### src/rtl/addsub_rr_arbiter.sv
// -----------------------------------------------------------------------------
// addsub_rr_arbiter
//
// Shares one registered WIDTH-bit add/subtract unit between four requesters.
// Each transaction takes three cycles: IDLE (arbitrate and latch operands),
// EXEC (compute and register the result), RESP (one-cycle DONE pulse). When
// requests are pending the FSM goes straight from RESP back through IDLE into
// the next grant, so there is no extra idle cycle between transactions.
// Arbitration is round-robin. After reset the pointer is 3, so requester 0
// has first priority.
//
// Ports
//   CLK       in   rising-edge clock
//   RESET     in   asynchronous, active-high reset; drops any in-flight op
//   REQ       in   [3:0]          per-requester request, held until its DONE
//   OP_A      in   [4*WIDTH-1:0]  packed operand A, slot i at [i*WIDTH +: WIDTH]
//   OP_B      in   [4*WIDTH-1:0]  packed operand B, same packing
//   OP_SUB    in   [3:0]          per-requester op: 0 = A+B, 1 = A-B
//   GNT       out  [3:0]          one-hot grant, zero when idle
//   GRANT_ID  out  [1:0]          index of the current/last winner
//   DONE      out  [3:0]          one-hot single-cycle completion pulse
//   RESULT    out  [WIDTH-1:0]    result of the last completed operation
//   FLAG      out                 carry (add) / borrow (sub) of last operation
//   BUSY      out                 high whenever the FSM is not IDLE
//   OPS_CNT   out  [CNT_W-1:0]    completed-operation count, wraps
// -----------------------------------------------------------------------------
module addsub_rr_arbiter #(
  parameter int WIDTH = 4,
  parameter int CNT_W = 8
) (
  input  logic               CLK,
  input  logic               RESET,
  input  logic [3:0]         REQ,
  input  logic [4*WIDTH-1:0] OP_A,
  input  logic [4*WIDTH-1:0] OP_B,
  input  logic [3:0]         OP_SUB,
  output logic [3:0]         GNT,
  output logic [1:0]         GRANT_ID,
  output logic [3:0]         DONE,
  output logic [WIDTH-1:0]   RESULT,
  output logic               FLAG,
  output logic               BUSY,
  output logic [CNT_W-1:0]   OPS_CNT
);

  typedef enum logic [1:0] {
    S_IDLE = 2'd0,
    S_EXEC = 2'd1,
    S_RESP = 2'd2
  } state_t;

  state_t             state_q;
  logic [1:0]         ptr_q;
  logic [3:0]         gnt_q;
  logic [1:0]         grant_id_q;
  logic [3:0]         done_q;
  logic [WIDTH-1:0]   result_q;
  logic               flag_q;
  logic               busy_q;
  logic [CNT_W-1:0]   cnt_q;
  logic [WIDTH-1:0]   a_q;
  logic [WIDTH-1:0]   b_q;
  logic               sub_q;

  logic [1:0]         winner_d;
  logic [WIDTH-1:0]   a_d;
  logic [WIDTH-1:0]   b_d;
  logic               sub_d;
  logic [WIDTH:0]     sum_ext_d;

  // Round-robin winner: the first set REQ bit in order ptr+1, ptr+2, ptr+3,
  // ptr. The loop walks from lowest to highest priority so that the last
  // match, i.e. the highest-priority one, is what remains.
  // NOTE: every variable assigned in always_comb gets a default first;
  // otherwise a path that skips the assignment infers a latch.
  always_comb begin
    logic [1:0] cand;
    winner_d = '0;
    cand     = '0;
    for (int k = 4; k >= 1; k--) begin
      cand = ptr_q + 2'(k);
      if (REQ[cand]) begin
        winner_d = cand;
      end
    end
  end

  // Operand mux: pick the winner's slot out of the packed operand buses.
  assign a_d   = OP_A[int'(winner_d)*WIDTH +: WIDTH];
  assign b_d   = OP_B[int'(winner_d)*WIDTH +: WIDTH];
  assign sub_d = OP_SUB[winner_d];

  // One extra bit holds the carry-out for an add. For a subtract of two
  // zero-extended values the same bit is set exactly when A < B, which is
  // the unsigned borrow.
  assign sum_ext_d = sub_q ? ({1'b0, a_q} - {1'b0, b_q})
                           : ({1'b0, a_q} + {1'b0, b_q});

  // NOTE: sequential state is assigned with <= only, so every register
  // samples the pre-edge values and the order of statements does not matter.
  always_ff @(posedge CLK or posedge RESET) begin
    if (RESET) begin
      state_q    <= S_IDLE;
      ptr_q      <= 2'd3;
      gnt_q      <= '0;
      grant_id_q <= '0;
      done_q     <= '0;
      result_q   <= '0;
      flag_q     <= 1'b0;
      busy_q     <= 1'b0;
      cnt_q      <= '0;
      a_q        <= '0;
      b_q        <= '0;
      sub_q      <= 1'b0;
    end else begin
      case (state_q)
        S_IDLE: begin
          if (|REQ) begin
            gnt_q      <= 4'b0001 << winner_d;
            grant_id_q <= winner_d;
            a_q        <= a_d;
            b_q        <= b_d;
            sub_q      <= sub_d;
            busy_q     <= 1'b1;
            state_q    <= S_EXEC;
          end
        end
        S_EXEC: begin
          result_q <= sum_ext_d[WIDTH-1:0];
          flag_q   <= sum_ext_d[WIDTH];
          // Completion is steered to the requester that holds the grant.
          done_q   <= gnt_q;
          cnt_q    <= cnt_q + CNT_W'(1);
          state_q  <= S_RESP;
        end
        S_RESP: begin
          done_q  <= '0;
          gnt_q   <= '0;
          ptr_q   <= grant_id_q;
          busy_q  <= 1'b0;
          state_q <= S_IDLE;
        end
        default: begin
          state_q <= S_IDLE;
        end
      endcase
    end
  end

  assign GNT      = gnt_q;
  assign GRANT_ID = grant_id_q;
  assign DONE     = done_q;
  assign RESULT   = result_q;
  assign FLAG     = flag_q;
  assign BUSY     = busy_q;
  assign OPS_CNT  = cnt_q;

endmodule

### config.mk
export PLATFORM = ihp-sg13g2
export DESIGN_NAME = addsub_rr_arbiter
export DESIGN_NICKNAME = d
export VERILOG_FILES = /design/src/rtl/addsub_rr_arbiter.sv
export SDC_FILE = /design/constraint.sdc
export NUM_CORES = 1
export LEC_CHECK = 0
export ABC_AREA = 1
export BUFFER_PORTS_ARGS = -buffer_cell sg13g2_buf_2
export CAP_MARGIN = 20
export CORE_MARGIN = 35
export CORE_UTILIZATION = 53
export DETAILED_ROUTE_END_ITERATION = 16
export GPL_ROUTABILITY_DRIVEN = 0
export GPL_TIMING_DRIVEN = 0
export PLACE_DENSITY = 0.87
export SETUP_SLACK_MARGIN = 0.15
export SLEW_MARGIN = 25
export SYNTH_ARGS = -nofsm -noshare
export SYNTH_HDL_FRONTEND = slang
export SYNTH_SLANG_ARGS = --single-unit
### constraint.sdc
create_clock -name CLK -period 1.5 [get_ports CLK]
set_clock_uncertainty 0.05 [all_clocks]
set_input_delay 0.15 -clock CLK [delete_from_list [all_inputs] [get_ports CLK]]
set_output_delay 0.15 -clock CLK [all_outputs]
set_load 0.005 [all_outputs]
### After elaboration in Yosys (flattened, before gate mapping)

Index checks and enable logic that the tools add are counted.

* add/sub/neg operators: 6
* $lt $le $gt $ge: 5
* eq/ne operators: 3
* shift-type cells: 3
* mux-type cells: 22
* reductions and logical operators: 6

Operators with widths (number)
* $shiftx 16x5->4: 2
* $pmux 4 s2: 2
* $lt 2x3->1 const B: 5
* $bmux 1 s2: 5
* $mux 2: 5
* $add 8x1->8 const B: 1
* $mux 1: 6
* $add 4x4->5: 1
* $mux 5: 1
* $sub 4x4->5: 1
* $add 2x2->2 const B: 2
* $mux 4: 1
* $pmux 2 s2: 1
* $reduce_and 2->1: 2
* $reduce_bool 2->1: 2
* $reduce_or 4->1: 1
* $shl 1x2->4 const A: 1
* $add 2x1->2 const B: 1
* $eq 2x1->1 const B: 1
* $eq 2x2->1 const B: 1
* $logic_not 2->1: 1
* $ne 2x2->1 const B: 1
* $pmux 1 s2: 1

* register bits after elaboration: 37
* input bits: 42
* output and inout port bits: 24
* logic and storage cells: 57

### Depth between registers and ports, before layout

Gate-level depths: netlist of the first run.

* depth in word-level cells: 9
* mapped depth: 15
* depth with buffers taken out: 13

### Worst setup path after synthesis of the first run

Ideal clock, no wire load.

* kind: register to register
* start point: register ptr_q[0]
* end point: register a_q[1]
* setup time: 0.119 ns
* data arrival time: 1.140 ns
* data required time: 1.331 ns
* slack: 0.191 ns
* cell stages (with the launch flop): 15
* path buffers: 3
* period minus slack after synthesis: 1.309 ns
* path through: dfrbpq_1 -> buf_16 -> xnor2_1 -> inv_2 -> and2_2 -> nor2_2 -> nand2_1 -> nand2_1 -> nand2_2 -> buf_8 -> buf_16 -> nand3_1 -> nand3_1 -> nor2b_1 -> nor2_1

* cells in the longest elaborated chain, start to end: 7
* elaborated cells between the ends (all ways): 16
* those cells by class: add/sub: 3; shift: 1; mux: 12

RTL lines
* start: declaration: line 53 `logic [1:0] ptr_q;`
* start signal: assignment: line 139 `ptr_q <= grant_id_q;`
* $add 2x2->2 or $bmux 1 s2 (tied branches): line 81, 82
* $bmux 1 s2 or $mux 1 (tied branches): line 82 `if (REQ[cand]) begin`
* $mux 1 (not written as such) or $mux 2 (tied branches): line 82
* $mux 2 (2 in a row): line 82
* $mux 2 *: line 82
* $shiftx 16x5->4 *: line 89 `assign a_d = OP_A[int'(winner_d)*WIDTH +: WIDTH];`
* end signal: assignment: line 112 `a_q <= '0;`
* end signal: assignment: line 121 `a_q <= a_d;`
* end: declaration: line 61 `logic [WIDTH-1:0] a_q;`

Mark *: on every way between the ends. The rest lies on a longest branch, timed or not. The select of a mux whose other input is x is not followed.
A chain may end at the register's enable or synchronous reset.

### Final worst setup path of the first run

Same ends and word-level chain as after synthesis.

==> results.yml, run 1 <==
run_status:
  status: "complete, but fails checks"
  violations: "negative setup slack"
routing:
  firstDrtPassIters: 5
  wl_metal3_um: 4970
  wl_metal2_um: 5020
  via_per_inst: 5.65
  vias: 2157
  drtIter0Drc: 170
  wl_per_cell_um: 27.2
  route.detailed.drc: 0
  totalWireLength_um: 10400
  wl_metal4_um: 390
  antenna_left: 0
timing:
  worstMarginPinSlew_ns: 0.231
  setup_viol: 12
  fin_tns_setup_ns: -1.31
  final_max_slew_viol_count: 0
  fin_crit_ns: 1.65
  relSlewSlack_pct: 90.8
  drv_fanout: 0
  hold_viol: 0
  setup_ws_ns: -0.151
  rsz0062_at_grt: "true"
  clock.fmax_ghz: 0.606
  min_period_over_period_pct: 110
worst_setup_path:
  r2r_start: "ptr_q[0]"
  crit-reg2reg-capture: "a_q[1]"
  crit_path_max_fanout: 8
  required_ns: 1.55
  endpoint_kind: "flip-flop"
  arrival_ns: 1.70
  critical_path_class: "reg2reg"
  endpoint: "a_q[1]"
  start_kind: "flip-flop"
  r2r_slack_ns: -0.15
  reg2reg_depth: 16
  crit_start: "ptr_q[0]"
clocking:
  cts_hold_buf: 0
  clockBufferDepth: 2
  clk_pin_slew_ns: 0.04
  clock-sinks: 37
  htreeDepth: 3
  cts_tree: "built"
  clock_latency_ns: 0.21
  ctsRootBufferMaster: "buf_4"
  cts_made_buffers: 9
synth:
  synth_comb_area_leader: "simple AND/OR/NAND/NOR gates"
  synth_top_area_share_pct: 47.4
  synth_compound_area_share_pct: 8.87
  yosys.area_share.xor_xnor_pct: 5.69
  synth_area_leader_cell: "dfrbpq_1"
  syn_avg_cell_area_um2: 14.7
  synth_seq_area_share_pct: 47.4
  synthMuxAreaShare_pct: 0
  synth-seq-cells: 37
  syn_inst: 260
  syn_nets: 302
  netlist_area_um2: 3830
  synth-simple-area-share_pct: 31.2
  yosysUniqueCellTypes: 25
  synthFlopType: "dfrbpq_1"
  ys.warnings.count: 1
  yosys-top-cells-area: "dfrbpq_1 47%, nand2_1 9.1%, nand3_1 6.9%, nor2_1 6.8%, a21oi_1 4.7%"
global_routing:
  grt_pass1_vias: 2154
  antenna_found_initial: 0
  grt-ovfl-total: 0
  grt_usage_pct: 5.57
  grt_max_degree: 9
  grt_pass1_wl_um: 14800
die:
  die_width_um: 155
  dieArea_um2: 24000
  die_h_um: 155
  ios: 66
  taps: 0
  coreArea_um2: 6710
  start_util_pct: 57.1
  rows: 21
final_layout:
  nNetsFinal: 423
  area_growth_pct: 37.9
  drive_above_1_share_pct: 36.9
  n_antenna_cell: 0
placement:
  port_buffers: 65
  dpl.hpwl_um: 7780
worst_hold_path:
  min_path_type: "in2reg"
run:
  cap_violations: 0
[worst max-delay path: stages (launching register included)]
cell      delay [ns]
dfrbpq_2        0.20
buf_16          0.08
buf_16          0.07
xnor2_1         0.14
inv_2           0.06
buf_1           0.07
buf_1           0.07
a21oi_2         0.07
nand2_2         0.08
a21oi_2         0.11
buf_8           0.11
nor2_2          0.04
buf_8           0.09
nand2_1         0.05
nand3_1         0.11
nor2b_1         0.10
nor2_1          0.05
[metrics by stage]
stage | utilization, % | instances | setup slack, ns | hold slack (ns) | area [um^2]
after floorplan | - | 260 | 0.191 | 0.218 | 3830
after detailed placement | 67.8 | 343 | -0.603 | 0.231 | 4550
after global routing | 78.7 | 382 | -0.233 | 0.162 | 5280
after global placement | 65.9 | 325 | 0.0242 | 0.221 | 4420
after CTS | 75.4 | 371 | -0.106 | 0.136 | 5050
final | 78.7 | 382 | -0.151 | 0.171 | 5280
[kinds of logic after synthesis]
logic type,after synthesis
AO/OA/AOI/OAI,36
buffers and inverters,26
XOR/XNOR,15
flip-flops,37
AND/OR/NAND/NOR,146
[layout make-up]
cell class | instances | area [um^2]
plain buffers | 6 | 138
clock buffers | 9 | 131
clock inverters | 3 | 16.3
fillers | 274 | 1430
inverters | 20 | 123
multi-input cells | 197 | 1860
flip-flops and latches | 37 | 1820
repair buffers | 110 | 1190
[synth_stat cells, types with 4 or more instances]
cell and number:
o21ai_1 13, xor2_1 5, nor2b_1 16, nor2_1 36, nand2_2 6, nor2_2 4, nand3_1 29, nand2_1 48
dfrbpq_1 37, inv_1 16, xnor2_1 10, a21oi_1 20
[repair_timing]
item,CTS,global route
setup buffers,16,11
pin swaps,16,18
resized for setup,40,30
endpoints found under the setup margin,21,21
[registers in the layout (all words and copies together) (netlist names)]
register and count:
OPS_CNT 8, FLAG 1, BUSY 1, state_q 2, b_q 4, GRANT_ID 2
GNT 4, a_q 4, ptr_q 2, DONE 4, sub_q 1, RESULT 4
[worst min-delay path by stage]
stage,startpoint,to,cells past startpoint
finish,OP_SUB[3],sub_q,5
detailed placement,DONE[1],DONE[1],2
global route,OP_SUB[3],sub_q,5
CTS,OP_B[1],b_q[1],5
floorplan,OPS_CNT[7],OPS_CNT[7],1
global placement,OPS_CNT[7],OPS_CNT[7],1
[layout by cell type, fill, tap and decap left out, drive strengths merged, types with 5 or more instances in the layout]
master / n
a21oi: 21
buf: 125
dfrbpq: 37
inv: 23
nand2: 54
nand3: 29
nor2: 40
nor2b: 16
o21ai: 13
xnor2: 10
xor2: 5
[routing by layer]
metal / track usage (%) / part of all wire [%]
Metal2: 12.8 / 48
Metal5: 0 / 0
Metal4: 0.0367 / 3.8
Metal3: 9.73 / 48
Power of run 1 is not shown: default switching activity piles up to over one toggle a cycle in this logic, so the estimate is an artifact.
==> run 2: changes to the inputs <==
--- a/config.mk
+++ b/config.mk
@@ -13,7 +13,7 @@
 export DETAILED_ROUTE_END_ITERATION = 16
 export GPL_ROUTABILITY_DRIVEN = 0
 export GPL_TIMING_DRIVEN = 0
-export PLACE_DENSITY = 0.87
+export PLACE_DENSITY = 0.81
 export SETUP_SLACK_MARGIN = 0.15
 export SLEW_MARGIN = 25
 export SYNTH_ARGS = -nofsm -noshare
==> run 2 against run 1 <==
Effect of this change:
- the run still ends with negative setup slack unresolved
- wire length decreased by 4.5%
- worst hold slack lost 0.0080 ns
- count of clock-buffer cells in the layout stayed put
- critical path type unchanged
==> results.yml, run 2 (synthesis results as in run 1) <==
timing:
  setup_ws_ns: -0.126
  min_period_over_period_pct: 108
  relSlewSlack_pct: 89.9
  fin_crit_ns: 1.63
  rsz0062_at_grt: "true"
  setup_viol: 14
  final_max_slew_viol_count: 0
  hold_viol: 0
  worstMarginPinSlew_ns: 0.254
  drv_fanout: 0
  clock.fmax_ghz: 0.615
clocking:
  cts_hold_buf: 0
  clockBufferDepth: 2
  htreeDepth: 3
  clock_latency_ns: 0.22
  cts_tree: "built"
  clk_pin_slew_ns: 0.04
  clock-sinks: 37
  cts_made_buffers: 9
  ctsRootBufferMaster: "buf_4"
worst_setup_path:
  critPathSlowestCell: "dfrbpq_2"
  required_ns: 1.55
  critical_path_class: "reg2reg"
  start_kind: "flip-flop"
  cp_cell_sequence: "buf_16 > buf_16 > o21ai_1 > and2_2 > nor2_2 > nand3_1 > nand2_2 > buf_8 > buf_16 > buf_16 > buf_16 > nand3_1 > nand3_1 > nor2b_1 > nor2_1"
  crit_top_cell: "buf_16"
  crit_path_max_fanout: 8
  arrival_ns: 1.68
  cpPeakStageDelay_ns: 0.20
  endpoint_kind: "flip-flop"
die:
  die_h_um: 155
  start_util_pct: 57.1
  die_width_um: 155
  rows: 21
  dieArea_um2: 24000
  ios: 66
  coreArea_um2: 6710
  taps: 0
final_layout:
  area_growth_pct: 35.8
  final_common_cell: "buf_2"
  final_area_um2: 5190
  mostFrequentLayoutCells: "74 x buf_2, 42 x nand2_1, 35 x nor2_1"
  nFillCells: 279
  n_antenna_cell: 0
  seq_area_um2: 1820
  multi_input_area_um2: 1810
  drive_above_1_share_pct: 35.0
  largest_register_ffs: 8
  nNetsFinal: 418
global_routing:
  antenna_found_initial: 0
  grt_max_degree: 9
  grt_pass1_wl_um: 14400
  grt-ovfl-total: 0
  grt_pass1_vias: 2120
  grt_usage_pct: 5.45
worst_hold_path:
  min_path_type: "in2reg"
routing:
  wl_metal3_um: 4840
  firstDrtPassIters: 4
  via_per_inst: 5.61
  drtIter0Drc: 176
  antenna_left: 0
  vias: 2115
  route.detailed.drc: 0
  wl_per_cell_um: 26.3
  totalWireLength_um: 9900
  wl_metal4_um: 359
  wl_metal2_um: 4710
placement:
  placed_cell_area_um2: 4550
  dpl.hpwl_um: 7600
  port_buffers: 65
run_status:
  status: "complete, but fails checks"
  violations: "negative setup slack"
run:
  cap_violations: 0
run 2: cell count changes in the layout (fill, tap and decap cells not counted), sizes merged:
cell / previous run / this run
buf: 125 / 120
run 2: cell type report:
type / instances / share of cell area, %
flip-flops and latches: 37 / 35.0
multi-input cells: 197 / 34.8
repair buffers: 105 / 22.3
plain buffers: 6 / 2.69
clock buffers: 9 / 2.51
inverters: 20 / 2.38
clock inverters: 3 / 0.314
run 2: worst paths after layout:
path	startpoint	to	slack (ns)	cells after the start
setup / recovery	ptr_q[0]	b_q[0]	-0.13	15
hold / removal	OP_B[7]	b_q[3]	0.16	4
setup reg to reg	ptr_q[0]	b_q[0]	-0.13	15
hold reg to reg	OPS_CNT[7]	OPS_CNT[7]	0.23	1
max in group asynchronous	RESET	GNT[3]	0.71	5
min in group asynchronous	RESET	RESULT[2]	0.24	3
run 2: layer usage:
metal   global-route usage [%]  share of wire (%)  up-vias
Metal1                       -                  -     1099
Metal2                    12.4                 48      952
Metal3                    9.66                 49       64
Metal4                  0.0183                3.6        0
Metal5                       0                  0        -
run 2: repair_timing:
| item | 4_1_cts | 5_1_grt |
|---|---|---|
| setup buffers | 15 | 7 |
| setup endpoints to repair | 21 | 20 |
| pin swaps | 18 | 9 |
| gates resized for setup | 47 | 14 |
run 2: critical path, delay by kind of cell (launching register included):
family | cells | cell delay (ns)
simple gates | 8 | 0.63
flops | 1 | 0.20
compound gates | 1 | 0.19
buf+inv | 6 | 0.45
run 2: through the flow:
| stage | setup WS (ns) | instances | hold WS [ns] | setup TNS [ns] | utilization [%] |
|---|---|---|---|---|---|
| after floorplan | 0.191 | 260 | 0.218 | 0 | - |
| after global placement | 0.0266 | 325 | 0.221 | 0 | 65.9 |
| after detailed placement | -0.578 | 343 | 0.229 | -6.57 | 67.8 |
| after CTS | -0.0835 | 370 | 0.141 | -0.512 | 75.9 |
| after global routing | -0.255 | 377 | 0.164 | -2.88 | 77.5 |
| final | -0.126 | 377 | 0.163 | -1.17 | 77.5 |
Power of run 2 is left out for the same reason.
==> run 3: changes to the inputs <==
--- a/config.mk
+++ b/config.mk
@@ -5,15 +5,15 @@
 export SDC_FILE = /design/constraint.sdc
 export NUM_CORES = 1
 export LEC_CHECK = 0
-export ABC_AREA = 1
 export BUFFER_PORTS_ARGS = -buffer_cell sg13g2_buf_2
 export CAP_MARGIN = 20
 export CORE_MARGIN = 35
-export CORE_UTILIZATION = 53
+export CORE_UTILIZATION = 52
 export DETAILED_ROUTE_END_ITERATION = 16
 export GPL_ROUTABILITY_DRIVEN = 0
 export GPL_TIMING_DRIVEN = 0
 export PLACE_DENSITY = 0.81
+export REMOVE_ABC_BUFFERS = 1
 export SETUP_SLACK_MARGIN = 0.15
 export SLEW_MARGIN = 25
 export SYNTH_ARGS = -nofsm -noshare
==> run 3 against run 2 <==
Effect of this change:
- the flow now finishes without violations
- sequential cell count did not move
- worst setup slack better by 0.34 ns
- global-route usage down 0.95 points
- core utilization down 11 points
- cell count fell by 28%
- register-to-register slack better by 0.34 ns
- via count shrank 26%
- non-clock buffer count down 27
- die area decreased by 1.6%
- count of clock-buffer cells in the layout stayed put
- sequential share of layout area increased by 6.1 points
- wire length is 19% lower
- largest cell class unchanged
- highest routed layer unchanged
==> results.yml, run 3 <==
die:
  die_width_um: 154
  start_util_pct: 55.0
  dieArea_um2: 23600
  die_h_um: 154
  rows: 21
  ios: 66
  coreArea_um2: 6630
  taps: 0
timing:
  setup_ws_ns: 0.209
  final_max_slew_viol_count: 0
  worstMarginPinSlew_ns: 0.228
  relSlewSlack_pct: 90.9
  fin_tns_setup_ns: 0
  fin_crit_ns: 1.29
  clock.fmax_ghz: 0.775
  rsz0062_at_grt: "true"
  setup_viol: 0
  min_period_over_period_pct: 86.0
  drv_fanout: 0
  hold_viol: 0
global_routing:
  grt-ovfl-total: 0
  grt_pass1_vias: 1634
  antenna_found_initial: 0
  grt_pass1_wl_um: 11600
  grt_usage_pct: 4.50
  grt_max_degree: 9
run_status:
  status: "completed"
worst_setup_path:
  endpoint: "GNT[1]"
  crit_path_max_fanout: 8
  arrival_ns: 1.35
  endpoint_kind: "flip-flop"
  reg2reg_depth: 7
  required_ns: 1.56
  start_kind: "flip-flop"
  critical_path_class: "reg2reg"
  r2r_start: "state_q[1]"
  crit-reg2reg-capture: "GNT[1]"
  r2r_slack_ns: 0.21
  crit_start: "state_q[1]"
routing:
  via_per_inst: 5.75
  drtIter0Drc: 143
  vias: 1571
  antenna_left: 0
  wl_per_cell_um: 29.3
  firstDrtPassIters: 4
  route.detailed.drc: 0
  totalWireLength_um: 8000
final_layout:
  final_cells: 273
  largest_register_ffs: 8
  area_growth_pct: 21.0
  nNetsFinal: 314
  mostFrequentLayoutCells: "70 x buf_2, 37 x dfrbpq_1, 19 x nand2_1"
  drive_above_1_share_pct: 32.2
  n_antenna_cell: 0
  postLayoutCoreUtil_pct: 66.5
  final_common_cell: "buf_2"
synth:
  synth_area_leader_cell: "dfrbpq_1"
  synth_most_common_cell: "dfrbpq_1"
  yosys-top-cells-area: "dfrbpq_1 50%, mux4_1 9.4%, xnor2_1 5.6%, mux2_1 5.0%, o21ai_1 4.5%"
  synthTopCellsByCount: "37 x dfrbpq_1, 19 x nand2_1, 18 x o21ai_1"
  synth_top_area_share_pct: 49.8
  yosysUniqueCellTypes: 29
  synthFlopType: "dfrbpq_1"
  syn_inst: 186
  synth-seq-cells: 37
  ys.warnings.count: 1
  netlist_area_um2: 3640
  syn_avg_cell_area_um2: 19.6
  synth_seq_area_share_pct: 49.8
clocking:
  cts_tree: "built"
  clock-sinks: 37
  htreeDepth: 3
  clk_pin_slew_ns: 0.04
  ctsRootBufferMaster: "buf_4"
  cts_made_buffers: 9
  clockBufferDepth: 2
  clock_latency_ns: 0.22
placement:
  placed_cells: 260
  port_buffers: 65
  pre_cts_slack_ns: -0.265
  dpl.hpwl_um: 6740
power_and_ir_drop:
  vdd_drop_max_mv: 7.41
  p_per_area_nw_per_um2: 1000
  swShare_pct: 28.2
  p_int_uw: 3180
  total_power_uw: 4420
  power_frac_seq_pct: 50.1
  comb_power_share_pct: 39.8
  p_switching_uw: 1250
  leakage_uw: 0.171
  pwr-share-clk_pct: 10.1
run:
  cap_violations: 0
worst_hold_path:
  min_path_type: "in2reg"
-- run 3: changes by cell type after synthesis, moves of 6 or more --
cell	before	now
nor2_1	36	6
nand2_1	48	19
nand3_1	29	6
a21oi_1	20	8
nor2b_1	16	4
mux2_1	0	10
mux4_1	0	9
and2_1	1	7
nand2_2	6	0
-- run 3: power groups by stage --
stage               sequential, uW  clock [uW]  combinational (uW)
floorplan                     2230           0                1170
global placement              2280           0                1570
detailed placement            2240           0                1740
CTS                           2220         456                1760
global route                  2260         498                1930
finish                        2220         447                1760
-- run 3: critical path, cell delays in order (launching register included) --
cell and delay, ns:
dfrbpq_1 0.19, buf_1 0.14, nor2_1 0.08, and2_1 0.15
buf_4 0.15, buf_2 0.14, nor2b_1 0.15, a21o_1 0.13
-- run 3: area by class of cell --
type / instances / area (um^2)
Timing Repair Buffer: 84 / 758
Sequential cell: 37 / 1810
Inverter: 12 / 70.8
Clock inverter: 3 / 16.3
Multi-Input combinational cell: 128 / 1620
Fill cell: 308 / 2220
Clock buffer: 9 / 131
-- run 3: logic make-up after synthesis --
family	share of synthesized area, %
AOI/OAI and AO/OA	9.51
xor gates and xnor gates	6.77
buffers and inverters	5.83
DFF	49.8
muxes	14.4
and+or+nand+nor	13.7
-- run 3: per-stage QoR --
stage	hold WS, ns	area, um^2
floorplan	0.218	3500
global placement	0.221	4090
detailed placement	0.223	4220
CTS	0.211	4380
global route	0.203	4410
finish	0.220	4410
-- run 3: how the worst min path moves through the flow --
stage / end / depth (start not counted) / slack (ns) / start
3_5_place_dp: OPS_CNT[7] / 1 / 0.22 / OPS_CNT[7]
2_1_floorplan: OPS_CNT[7] / 1 / 0.22 / OPS_CNT[7]
4_1_cts: b_q[2] / 3 / 0.21 / OP_B[14]
6_report: b_q[2] / 3 / 0.22 / OP_B[14]
5_1_grt: b_q[2] / 3 / 0.20 / OP_B[14]
3_3_place_gp: OPS_CNT[7] / 1 / 0.22 / OPS_CNT[7]
-- run 3: repair_timing --
item,CTS,global route
setup endpoints to repair,13,10
gates resized for setup,4,7
gates cloned,0,0
hold buffers,0,0
setup buffers,1,0
pin swaps,1,0
-- run 3: layer usage --
layer / wire length (um) / track usage (%) / vias up
Metal1: - / - / 862
Metal2: 3890 / 10.0 / 693
Metal3: 4040 / 8.15 / 16
Metal4: 69 / 0 / 0
Metal5: 0 / 0 / -
No activity file was read; power rests on OpenSTA's default activity.
